## src/rtl/cpu_pkg.sv

```systemverilog
// Shared types and constants for the decode/execute pipeline slice.
// Opcodes, control-bit indices, ALU codes and the stage bundles.
package cpu_pkg;

  localparam int XLEN  = 32;
  localparam int NREGS = 32;

  localparam logic [5:0] OP_RTYPE = 6'h00;
  localparam logic [5:0] OP_LW    = 6'h23;
  localparam logic [5:0] OP_LB    = 6'h20;
  localparam logic [5:0] OP_SW    = 6'h2B;
  localparam logic [5:0] OP_SB    = 6'h28;
  localparam logic [5:0] OP_ADDI  = 6'h08;
  localparam logic [5:0] OP_BEQ   = 6'h04;

  localparam logic [5:0] FN_ADD = 6'h20;
  localparam logic [5:0] FN_SUB = 6'h22;
  localparam logic [5:0] FN_MUL = 6'h18;
  localparam logic [5:0] FN_AND = 6'h24;

  localparam int CB_REGWRITE = 0;
  localparam int CB_MEMTOREG = 1;
  localparam int CB_MEMREAD  = 2;
  localparam int CB_MEMWRITE = 3;
  localparam int CB_WORD     = 4;
  localparam int CB_BRANCH   = 5;
  localparam int CB_ALUSRC   = 6;
  localparam int CB_ALUC_HI  = 7;
  localparam int CB_ALUC_LO  = 8;

  typedef enum logic [1:0] {
    ALU_ADD = 2'b00,
    ALU_SUB = 2'b01,
    ALU_MUL = 2'b10,
    ALU_AND = 2'b11
  } alu_ctrl_e;

  typedef logic [0:8] ctrl_t;

  typedef struct packed {
    ctrl_t       ctrl;
    logic [31:0] rd1;
    logic [31:0] rd2;
    logic [31:0] addr;
    logic [31:0] pc;
    logic [4:0]  rs;
    logic [4:0]  rt;
    logic [4:0]  rd;
  } id_ex_t;

  typedef struct packed {
    logic        mem_read;
    logic        mem_write;
    logic        word;
    logic        reg_write;
    logic        mem_to_reg;
    logic        pc_src;
    logic [31:0] rd2;
    logic [31:0] result;
    logic [31:0] pc_branch;
    logic [4:0]  rd;
  } ex_mem_t;

  function automatic ctrl_t mk_ctrl(
    input logic rw, input logic mtr,
    input logic mr, input logic mw,
    input logic w,  input logic br,
    input logic src, input alu_ctrl_e a
  );
    return {rw, mtr, mr, mw, w, br, src, a};
  endfunction

  // EX/MEM beats WB; loads in EX/MEM have no data yet.
  function automatic logic [31:0] fwd(
    input logic [4:0]  src,
    input logic [31:0] idex_val,
    input ex_mem_t     em,
    input logic        wb_we,
    input logic [4:0]  wb_rd,
    input logic [31:0] wb_data
  );
    if (em.reg_write && !em.mem_read &&
        em.rd != 5'd0 && em.rd == src)
      return em.result;
    else if (wb_we && wb_rd != 5'd0 &&
             wb_rd == src)
      return wb_data;
    else
      return idex_val;
  endfunction

endpackage

```

## src/rtl/decode_exec_slice_if.sv

```systemverilog
// IF/ID, write-back and EX/MEM signals of the slice.
// master drives IF/ID and WB; slave drives EX/MEM.
interface decode_exec_slice_if;
  logic [31:0] instruction_ifid;
  logic [31:0] pc_ifid;
  logic        wb_regwrite;
  logic [4:0]  wb_rd;
  logic [31:0] wb_data;
  logic        mem_read;
  logic        mem_write;
  logic        word;
  logic        reg_write;
  logic        mem_to_reg;
  logic        pc_src;
  logic        flush_prev_instr;
  logic [31:0] read_data2;
  logic [31:0] result;
  logic [31:0] pc_branch;
  logic [4:0]  rd;

  modport master (
    output instruction_ifid, pc_ifid,
    output wb_regwrite, wb_rd, wb_data,
    input  mem_read, mem_write, word,
    input  reg_write, mem_to_reg, pc_src,
    input  flush_prev_instr, read_data2,
    input  result, pc_branch, rd
  );

  modport slave (
    input  instruction_ifid, pc_ifid,
    input  wb_regwrite, wb_rd, wb_data,
    output mem_read, mem_write, word,
    output reg_write, mem_to_reg, pc_src,
    output flush_prev_instr, read_data2,
    output result, pc_branch, rd
  );
endinterface

```

## src/rtl/decode_exec_slice_regfile.sv

```systemverilog
// 32x32 register file, r0 hardwired to zero.
// Reads see a same-cycle write-back.
module regfile
  import cpu_pkg::*;
(
  input  logic        clock,
  input  logic        rst,
  input  logic        i_we,
  input  logic [4:0]  i_wa,
  input  logic [31:0] i_wd,
  input  logic [4:0]  i_ra1,
  input  logic [4:0]  i_ra2,
  output logic [31:0] o_rd1,
  output logic [31:0] o_rd2
);

  logic [XLEN-1:0] r_mem [1:NREGS-1];

  always_ff @(posedge clock or negedge rst) begin
    if (!rst) begin
      for (int i = 1; i < NREGS; i++)
        r_mem[i] <= '0;
    end else if (i_we && i_wa != 5'd0) begin
      r_mem[i_wa] <= i_wd;
    end
  end

  always_comb begin
    o_rd1 = '0;
    if (i_ra1 == 5'd0)
      o_rd1 = '0;
    else if (i_we && i_wa == i_ra1)
      o_rd1 = i_wd;
    else
      o_rd1 = r_mem[i_ra1];
  end

  always_comb begin
    o_rd2 = '0;
    if (i_ra2 == 5'd0)
      o_rd2 = '0;
    else if (i_we && i_wa == i_ra2)
      o_rd2 = i_wd;
    else
      o_rd2 = r_mem[i_ra2];
  end

endmodule

```

## src/rtl/decode_exec_slice.sv

```systemverilog
// Decode, ID/EX, execute with forwarding and branch
// resolution, and the EX/MEM register of the CPU.
module decode_exec_slice
  import cpu_pkg::*;
(
  input  logic                clock,
  input  logic                rst,
  decode_exec_slice_if.slave  bus
);

  logic [5:0]  w_op;
  logic [5:0]  w_funct;
  logic [4:0]  w_rs;
  logic [4:0]  w_rt;
  logic [4:0]  w_rdf;
  logic [31:0] w_imm;
  logic [31:0] w_rd1;
  logic [31:0] w_rd2;
  ctrl_t       w_ctrl;
  logic [4:0]  w_dest;
  id_ex_t      r_idex;
  id_ex_t      w_idex_d;
  ex_mem_t     r_exmem;
  ex_mem_t     w_exmem_d;
  logic [31:0] w_a;
  logic [31:0] w_fb;
  logic [31:0] w_b;
  logic [31:0] w_alu;
  logic        w_flush;
  alu_ctrl_e   w_aluc;

  assign w_op    = bus.instruction_ifid[31:26];
  assign w_rs    = bus.instruction_ifid[25:21];
  assign w_rt    = bus.instruction_ifid[20:16];
  assign w_rdf   = bus.instruction_ifid[15:11];
  assign w_funct = bus.instruction_ifid[5:0];
  assign w_imm   = {{16{bus.instruction_ifid[15]}},
                    bus.instruction_ifid[15:0]};

  regfile u_rf (
    .clock (clock),
    .rst   (rst),
    .i_we  (bus.wb_regwrite),
    .i_wa  (bus.wb_rd),
    .i_wd  (bus.wb_data),
    .i_ra1 (w_rs),
    .i_ra2 (w_rt),
    .o_rd1 (w_rd1),
    .o_rd2 (w_rd2)
  );

  always_comb begin
    w_ctrl = '0;
    w_dest = w_rt;
    unique case (1'b1)
      (w_op == OP_RTYPE): begin
        w_dest = w_rdf;
        unique case (1'b1)
          (w_funct == FN_ADD): w_ctrl = mk_ctrl(1'b1, 1'b0, 1'b0, 1'b0, 1'b0, 1'b0, 1'b0, ALU_ADD);
          (w_funct == FN_SUB): w_ctrl = mk_ctrl(1'b1, 1'b0, 1'b0, 1'b0, 1'b0, 1'b0, 1'b0, ALU_SUB);
          (w_funct == FN_MUL): w_ctrl = mk_ctrl(1'b1, 1'b0, 1'b0, 1'b0, 1'b0, 1'b0, 1'b0, ALU_MUL);
          (w_funct == FN_AND): w_ctrl = mk_ctrl(1'b1, 1'b0, 1'b0, 1'b0, 1'b0, 1'b0, 1'b0, ALU_AND);
          default:             w_ctrl = '0;
        endcase
      end
      (w_op == OP_LW):   w_ctrl = mk_ctrl(1'b1, 1'b1, 1'b1, 1'b0, 1'b1, 1'b0, 1'b1, ALU_ADD);
      (w_op == OP_LB):   w_ctrl = mk_ctrl(1'b1, 1'b1, 1'b1, 1'b0, 1'b0, 1'b0, 1'b1, ALU_ADD);
      (w_op == OP_SW):   w_ctrl = mk_ctrl(1'b0, 1'b0, 1'b0, 1'b1, 1'b1, 1'b0, 1'b1, ALU_ADD);
      (w_op == OP_SB):   w_ctrl = mk_ctrl(1'b0, 1'b0, 1'b0, 1'b1, 1'b0, 1'b0, 1'b1, ALU_ADD);
      (w_op == OP_ADDI): w_ctrl = mk_ctrl(1'b1, 1'b0, 1'b0, 1'b0, 1'b0, 1'b0, 1'b1, ALU_ADD);
      (w_op == OP_BEQ):  w_ctrl = mk_ctrl(1'b0, 1'b0, 1'b0, 1'b0, 1'b0, 1'b1, 1'b0, ALU_SUB);
      default:           w_ctrl = '0;
    endcase
  end

  always_comb begin
    w_idex_d      = '0;
    w_idex_d.ctrl = w_ctrl;
    w_idex_d.rd1  = w_rd1;
    w_idex_d.rd2  = w_rd2;
    w_idex_d.addr = w_imm;
    w_idex_d.pc   = bus.pc_ifid;
    w_idex_d.rs   = w_rs;
    w_idex_d.rt   = w_rt;
    w_idex_d.rd   = w_dest;
  end

  assign w_a = fwd(r_idex.rs, r_idex.rd1, r_exmem,
                   bus.wb_regwrite, bus.wb_rd, bus.wb_data);
  assign w_fb = fwd(r_idex.rt, r_idex.rd2, r_exmem,
                    bus.wb_regwrite, bus.wb_rd, bus.wb_data);
  assign w_b = r_idex.ctrl[CB_ALUSRC] ? r_idex.addr : w_fb;
  assign w_aluc =
    alu_ctrl_e'(r_idex.ctrl[CB_ALUC_HI:CB_ALUC_LO]);

  always_comb begin
    w_alu = '0;
    unique case (w_aluc)
      ALU_ADD: w_alu = w_a + w_b;
      ALU_SUB: w_alu = w_a - w_b;
      ALU_MUL: w_alu = w_a * w_b;
      ALU_AND: w_alu = w_a & w_b;
      default: w_alu = '0;
    endcase
  end

  always_comb begin
    w_exmem_d            = '0;
    w_exmem_d.mem_read   = r_idex.ctrl[CB_MEMREAD];
    w_exmem_d.mem_write  = r_idex.ctrl[CB_MEMWRITE];
    w_exmem_d.word       = r_idex.ctrl[CB_WORD];
    w_exmem_d.reg_write  = r_idex.ctrl[CB_REGWRITE];
    w_exmem_d.mem_to_reg = r_idex.ctrl[CB_MEMTOREG];
    w_exmem_d.pc_src     = r_idex.ctrl[CB_BRANCH] &&
                           (w_alu == 32'd0);
    w_exmem_d.rd2        = w_fb;
    w_exmem_d.result     = w_alu;
    w_exmem_d.pc_branch  = r_idex.pc + 32'd4 +
                           (r_idex.addr << 2);
    w_exmem_d.rd         = r_idex.rd;
  end

  // A taken branch squashes both younger instructions.
  assign w_flush = r_exmem.pc_src;

  always_ff @(posedge clock or negedge rst) begin
    if (!rst)
      r_idex <= '0;
    else if (w_flush)
      r_idex <= '0;
    else
      r_idex <= w_idex_d;
  end

  always_ff @(posedge clock or negedge rst) begin
    if (!rst)
      r_exmem <= '0;
    else if (w_flush)
      r_exmem <= '0;
    else
      r_exmem <= w_exmem_d;
  end

  assign bus.mem_read         = r_exmem.mem_read;
  assign bus.mem_write        = r_exmem.mem_write;
  assign bus.word             = r_exmem.word;
  assign bus.reg_write        = r_exmem.reg_write;
  assign bus.mem_to_reg       = r_exmem.mem_to_reg;
  assign bus.pc_src           = r_exmem.pc_src;
  assign bus.flush_prev_instr = r_exmem.pc_src;
  assign bus.read_data2       = r_exmem.rd2;
  assign bus.result           = r_exmem.result;
  assign bus.pc_branch        = r_exmem.pc_branch;
  assign bus.rd               = r_exmem.rd;

endmodule

```

## src/flat_wrapper.sv

```systemverilog
// flat-port wrapper written by rule: the top's interface ports become plain ports
module decode_exec_slice_flat import cpu_pkg::*;
  (clock, rst, bus_instruction_ifid, bus_pc_ifid, bus_wb_regwrite, bus_wb_rd, bus_wb_data, bus_mem_read, bus_mem_write, bus_word, bus_reg_write, bus_mem_to_reg, bus_pc_src, bus_flush_prev_instr, bus_read_data2, bus_result, bus_pc_branch, bus_rd);
  decode_exec_slice_if bus_i ();
  input  logic clock;
  input  logic rst;
  input wire logic [$bits(bus_i.instruction_ifid)-1:0] bus_instruction_ifid;
  input wire logic [$bits(bus_i.pc_ifid)-1:0] bus_pc_ifid;
  input wire logic [$bits(bus_i.wb_regwrite)-1:0] bus_wb_regwrite;
  input wire logic [$bits(bus_i.wb_rd)-1:0] bus_wb_rd;
  input wire logic [$bits(bus_i.wb_data)-1:0] bus_wb_data;
  output wire logic [$bits(bus_i.mem_read)-1:0] bus_mem_read;
  output wire logic [$bits(bus_i.mem_write)-1:0] bus_mem_write;
  output wire logic [$bits(bus_i.word)-1:0] bus_word;
  output wire logic [$bits(bus_i.reg_write)-1:0] bus_reg_write;
  output wire logic [$bits(bus_i.mem_to_reg)-1:0] bus_mem_to_reg;
  output wire logic [$bits(bus_i.pc_src)-1:0] bus_pc_src;
  output wire logic [$bits(bus_i.flush_prev_instr)-1:0] bus_flush_prev_instr;
  output wire logic [$bits(bus_i.read_data2)-1:0] bus_read_data2;
  output wire logic [$bits(bus_i.result)-1:0] bus_result;
  output wire logic [$bits(bus_i.pc_branch)-1:0] bus_pc_branch;
  output wire logic [$bits(bus_i.rd)-1:0] bus_rd;
  assign bus_i.instruction_ifid = bus_instruction_ifid;
  assign bus_i.pc_ifid = bus_pc_ifid;
  assign bus_i.wb_regwrite = bus_wb_regwrite;
  assign bus_i.wb_rd = bus_wb_rd;
  assign bus_i.wb_data = bus_wb_data;
  assign bus_mem_read = bus_i.mem_read;
  assign bus_mem_write = bus_i.mem_write;
  assign bus_word = bus_i.word;
  assign bus_reg_write = bus_i.reg_write;
  assign bus_mem_to_reg = bus_i.mem_to_reg;
  assign bus_pc_src = bus_i.pc_src;
  assign bus_flush_prev_instr = bus_i.flush_prev_instr;
  assign bus_read_data2 = bus_i.read_data2;
  assign bus_result = bus_i.result;
  assign bus_pc_branch = bus_i.pc_branch;
  assign bus_rd = bus_i.rd;
  decode_exec_slice u_core (.clock(clock), .rst(rst), .bus(bus_i));
endmodule
```

## config.mk

```make
export PLATFORM = ihp-sg13g2
export DESIGN_NAME = decode_exec_slice_flat
export DESIGN_NICKNAME = d
export VERILOG_FILES = /design/src/rtl/cpu_pkg.sv /design/src/rtl/decode_exec_slice_if.sv /design/src/rtl/decode_exec_slice_regfile.sv /design/src/rtl/decode_exec_slice.sv /design/src/flat_wrapper.sv
export SDC_FILE = /design/constraint.sdc
export NUM_CORES = 2
export LEC_CHECK = 0
export BUFFER_PORTS_ARGS = -buffer_cell sg13g2_buf_2
export CORE_UTILIZATION = 50
export CTS_CLUSTER_DIAMETER = 30
export DETAILED_ROUTE_END_ITERATION = 12
export GPL_TIMING_DRIVEN = 0
export HOLD_SLACK_MARGIN = 0.15
export PLACE_DENSITY_LB_ADDON = 0.25
export SLEW_MARGIN = 20
export SYNTH_ARGS = -nofsm -noshare
export SYNTH_HDL_FRONTEND = slang
export SYNTH_SLANG_ARGS = --single-unit
```

## constraint.sdc

```tcl
create_clock -name clock -period 8.4 [get_ports clock]
set_input_delay 0.42 -clock clock [delete_from_list [all_inputs] [get_ports clock]]
set_output_delay 0.42 -clock clock [all_outputs]
set_load 0.005 [all_outputs]
```

==> results_tabular.tex <==
\begin{tabular}{lr}
\hline
Metric & Value \\
\hline
\multicolumn{2}{l}{\textbf{Yosys}} \\
\quad Leading cell types by total area after synthesis & sg13g2\_dfrbpq\_1 (36\%), sg13g2\_mux2\_1 (13\%), sg13g2\_mux4\_1 (10\%) \\
\quad Post-synth top area cell & sg13g2\_dfrbpq\_1 \\
\quad Post-synthesis register bit count & 1233 \\
\quad Number of instances in the synthesized netlist & 9998 \\
\quad Sequential element share of the synthesized area & 35.82\% \\
\quad Post-synthesis instance area & 168600 um2 \\
\quad Net count of the mapped netlist & 10102 \\
\quad Yosys synthesis warning count & 1 \\
\quad Post-synthesis average cell area & 16.86 um2 \\
\quad Proportion of netlist area held by the largest area contributor & 35.82\% \\
\quad Synth unique cells & 37 \\
\quad Top\_reg\_cell synth & sg13g2\_dfrbpq\_1 \\
\multicolumn{2}{l}{\textbf{Global route}} \\
\quad Overall track demand over capacity in global routing & 21.32\% \\
\quad Vias in the first global route & 85893 \\
\quad Overflow left after global routing & 0 \\
\quad Maximum number of pins on one net before global-route repair & 17 \\
\quad Global-route wire length before repair & 864.2 mm \\
\quad Initial antenna violation count & 21 \\
\multicolumn{2}{l}{\textbf{Worst setup path}} \\
\quad Startpoint class of the critical path & flip-flop \\
\quad Delay of the slowest cell on the worst path & 0.40 ns \\
\quad Required @ worst endpoint & 8.72 ns \\
\quad Data arrival time of the worst path & 8.61 ns \\
\quad Crit-path slowest cell & sg13g2\_a221oi\_1 \\
\quad Capturing element type of the critical path & flip-flop \\
\quad Largest fanout on the critical path & 8 \\
\quad Most used cell along the critical path & sg13g2\_buf\_1 \\
\quad Type of the setup path with the least slack & flip-flop to flip-flop \\
\multicolumn{2}{l}{\textbf{Detailed routing}} \\
\quad Final wirelength & 654.5 mm \\
\quad Total DRC errors in the routed layout & 0 \\
\quad Detailed-route via count & 95842 \\
\quad TritonRoute pass-1 iters & 6 \\
\quad Remaining number of nets flagged by the antenna check after routing & 0 \\
\quad Iteration-0 DRC Markers & 13357 \\
\quad Ratio of routed vias to standard cells & 8.115 \\
\quad Average wire length per cell after detail routing & 55.42 um \\
\multicolumn{2}{l}{\textbf{Power}} \\
\quad Cell leakage power & 10040 nW \\
\quad Largest vdd supply drop & 0.01755 V \\
\quad Total power draw & 34.36 mW \\
\quad Pwr per Cell Area & 170.5 nW/um2 \\
\quad Combinational share of power & 36.0\% \\
\quad Psw & 11.13 mW \\
\quad Relative contribution of the clock network to total power & 34.8\% \\
\quad Sequential fraction of design power & 29.2\% \\
\quad Fraction of power spent switching nets & 32.40\% \\
\quad Internal power summed over all cells & 23.22 mW \\
\multicolumn{2}{l}{\textbf{STA}} \\
\quad Upper clock frequency limit & 0.1206 GHz \\
\quad Final critical delay including setup and external delays & 8.292 ns \\
\quad Clock skew & 0.03458 ns \\
\quad Finish-stage setup viols & 0 \\
\quad Slew at the pin closest to its max-slew limit & 0.8860 ns \\
\quad Number of hold-slack violations in the final timing report & 0 \\
\quad Worst Setup Slack, final & 0.1078 ns \\
\quad Max-fanout violation count & 3 \\
\quad Worst-case headroom to the max-slew limit & 64.66\% \\
\quad Unrepaired setup endpoints after global routing & false \\
\quad Final count of pins violating max slew & 0 \\
\quad Part of the cycle the worst path needs & 98.72\% \\
\multicolumn{2}{l}{\textbf{Floorplan}} \\
\quad Core area & 335600 um2 \\
\quad Die Outline Area & 379100 um2 \\
\quad Die W & 615.7 um \\
\quad Count of boundary I/O pins & 212 \\
\quad Num tapcells & 0 \\
\quad Effective utilization at floorplan & 50.24\% \\
\quad Die span in y & 615.7 um \\
\quad Placement Rows & 153 \\
\multicolumn{2}{l}{\textbf{Clocking}} \\
\quad Buffer cell driving the clock tree root & sg13g2\_buf\_16 \\
\quad Clock edge transition at the registers on the reported setup and hold paths & 0.02 ns \\
\quad TritonCTS buffer count & 430 \\
\quad Maximum level of the CTS H-tree & 6 \\
\quad Clock Latency Late Sink & 0.47 ns \\
\quad TritonCTS clock tree & built \\
\quad Largest buffer count on any clock path & 4 \\
\quad Num Clock Sinks & 1233 \\
\multicolumn{2}{l}{\textbf{Place}} \\
\quad Worst slack at placement & -0.1287 ns \\
\quad I/O Buffers & 161 \\
\quad Area post-placement & 176200 um2 \\
\quad Global placement routability congestion & 0.6169 \\
\quad DP Wirelength & 528.4 mm \\
\multicolumn{2}{l}{\textbf{Final layout}} \\
\quad FF+latch area & 60400 um2 \\
\quad Final \#Nets & 11604 \\
\quad Leading cell type in the layout, fill and taps excluded & sg13g2\_buf\_1 \\
\quad Post-route cell area & 201600 um2 \\
\quad Top library cells by usage in the layout, fill and taps aside & sg13g2\_buf\_1 (1948), sg13g2\_dfrbpq\_1 (1233), sg13g2\_mux2\_1 (1213) \\
\quad Share of layout cells above drive strength 1 & 9.562\% \\
\quad Area Growth Syn to Fin & 19.54\% \\
\quad Multi-input logic area & 96030 um2 \\
\quad Filler Cell Count & 16503 \\
\multicolumn{2}{l}{\textbf{Run status}} \\
\quad Failing checks & max-fanout violations \\
\quad Run status & complete, but fails checks \\
\multicolumn{2}{l}{\textbf{Min path}} \\
\quad Worst min-delay path category & flip-flop to flip-flop \\
\multicolumn{2}{l}{\textbf{Flow run}} \\
\quad Number of max-cap violations & 0 \\
\hline
\end{tabular}
[Yosys cell counts (10+ instances only)]
master           instances
sg13g2_a21o_1          204
sg13g2_a21oi_1         550
sg13g2_a221oi_1        158
sg13g2_a22oi_1         140
sg13g2_and2_1          139
sg13g2_and3_1           77
sg13g2_and4_1           24
sg13g2_buf_1          1099
sg13g2_buf_2           164
sg13g2_buf_4            59
sg13g2_buf_8            37
sg13g2_dfrbpq_1       1233
sg13g2_inv_1           141
sg13g2_mux2_1         1213
sg13g2_mux4_1          443
sg13g2_nand2_1         753
sg13g2_nand2b_1        178
sg13g2_nand3_1         178
sg13g2_nand3b_1         14
sg13g2_nand4_1         178
sg13g2_nor2_1          741
sg13g2_nor2b_1         195
sg13g2_nor3_1          176
sg13g2_nor4_1           87
sg13g2_nor4_2           24
sg13g2_o21ai_1         559
sg13g2_or2_1           125
sg13g2_or3_1            52
sg13g2_or4_1            10
sg13g2_xnor2_1         779
sg13g2_xor2_1          250
[worst max-delay path: cells and delay by family, from the launching register on]
family,cells,cell delay [ns]
AO/OA/AOI/OAI,13,1.89
buffers and inverters,20,2.99
flip-flops,1,0.20
multiplexers,2,0.43
AND/OR/NAND/NOR,14,2.61
[layer usage]
metal   wire length, um  GRT usage [%]
Metal4           127000          8.601
Metal3           259500          31.07
Metal5            13350         0.8244
Metal2           254700          46.87
[repair_timing]
item,CTS,global route
endpoints found under the setup margin,0,3
setup buffers,0,2
hold buffers,58,0
endpoints found under the hold margin,63,0
resized for setup,0,4
[sequential cells by signal, indices dropped and copies added (netlist names)]
| register | flops |
|---|---|
| u_core.bus.result | 32 |
| u_core.u_rf.r_mem | 992 |
| u_core.bus.pc_branch | 32 |
| u_core.bus.mem_read | 1 |
| u_core.r_idex | 135 |
| u_core.bus.rd | 5 |
| u_core.bus.flush_prev_instr | 1 |
| u_core.bus.word | 1 |
| u_core.bus.mem_write | 1 |
| u_core.bus.reg_write | 1 |
| u_core.bus.read_data2 | 32 |
[cell type report]
type,instances,area share [%]
sequential,1233,29.97
clock inverter,194,0.7048
buffer,1364,5.666
timing repair buffer,1070,4.260
clock buffer,535,11.34
multi-input combinational,7258,47.64
inverter,143,0.3880
antenna,13,0.03511
[power groups by stage]
| stage | clock network [mW] | logic (mW) | registers [mW] |
|---|---|---|---|
| after floorplan | 0 | 8.49 | 9.77 |
| after global placement | 0 | 11.6 | 10.4 |
| after detailed placement | 0 | 12.0 | 10.0 |
| after CTS | 11.8 | 12.1 | 9.98 |
| after global routing | 12.1 | 13.3 | 10.1 |
| final | 12.0 | 12.4 | 10.0 |
[worst paths after layout]
path / from / end / slack, ns / cells after the start
max: u_core.bus.rd[4] / u_core.bus.flush_prev_instr / 0.11 / 49
min: u_core.r_idex[3] / u_core.bus.rd[3] / 0.26 / 1
max reg2reg: u_core.bus.rd[4] / u_core.bus.flush_prev_instr / 0.11 / 49
min reg2reg: u_core.r_idex[3] / u_core.bus.rd[3] / 0.26 / 1
max in group asynchronous: rst / u_core.u_rf.r_mem[384] / 6.17 / 7
min in group asynchronous: rst / u_core.bus.read_data2[22] / 0.72 / 2
[cell families after synthesis]
kind of cell / after synthesis / share of synthesized area [%]
flip-flops: 1233 / 35.82
AO/OA/AOI/OAI: 1615 / 9.799
buffers and inverters: 1507 / 7.237
multiplexers: 1656 / 23.06
XOR/XNOR: 1029 / 8.859
AND/OR/NAND/NOR: 2958 / 15.22
[through the flow]
step / std cells / hold slack (ns) / utilization [%] / TNS, ns
3_5_place_dp: 11008 / 0.2486 / 52.51 / -0.1373
4_1_cts: 11795 / 0.1575 / 60.02 / 0
6_report: 11810 / 0.2554 / 60.06 / 0
3_3_place_gp: 10159 / 0.2474 / 50.67 / -8234.75
2_1_floorplan: 9998 / 0.2464 / - / 0
5_1_grt: 11803 / 0.1631 / 60.05 / 0
Power figures use the tool's default switching activity.
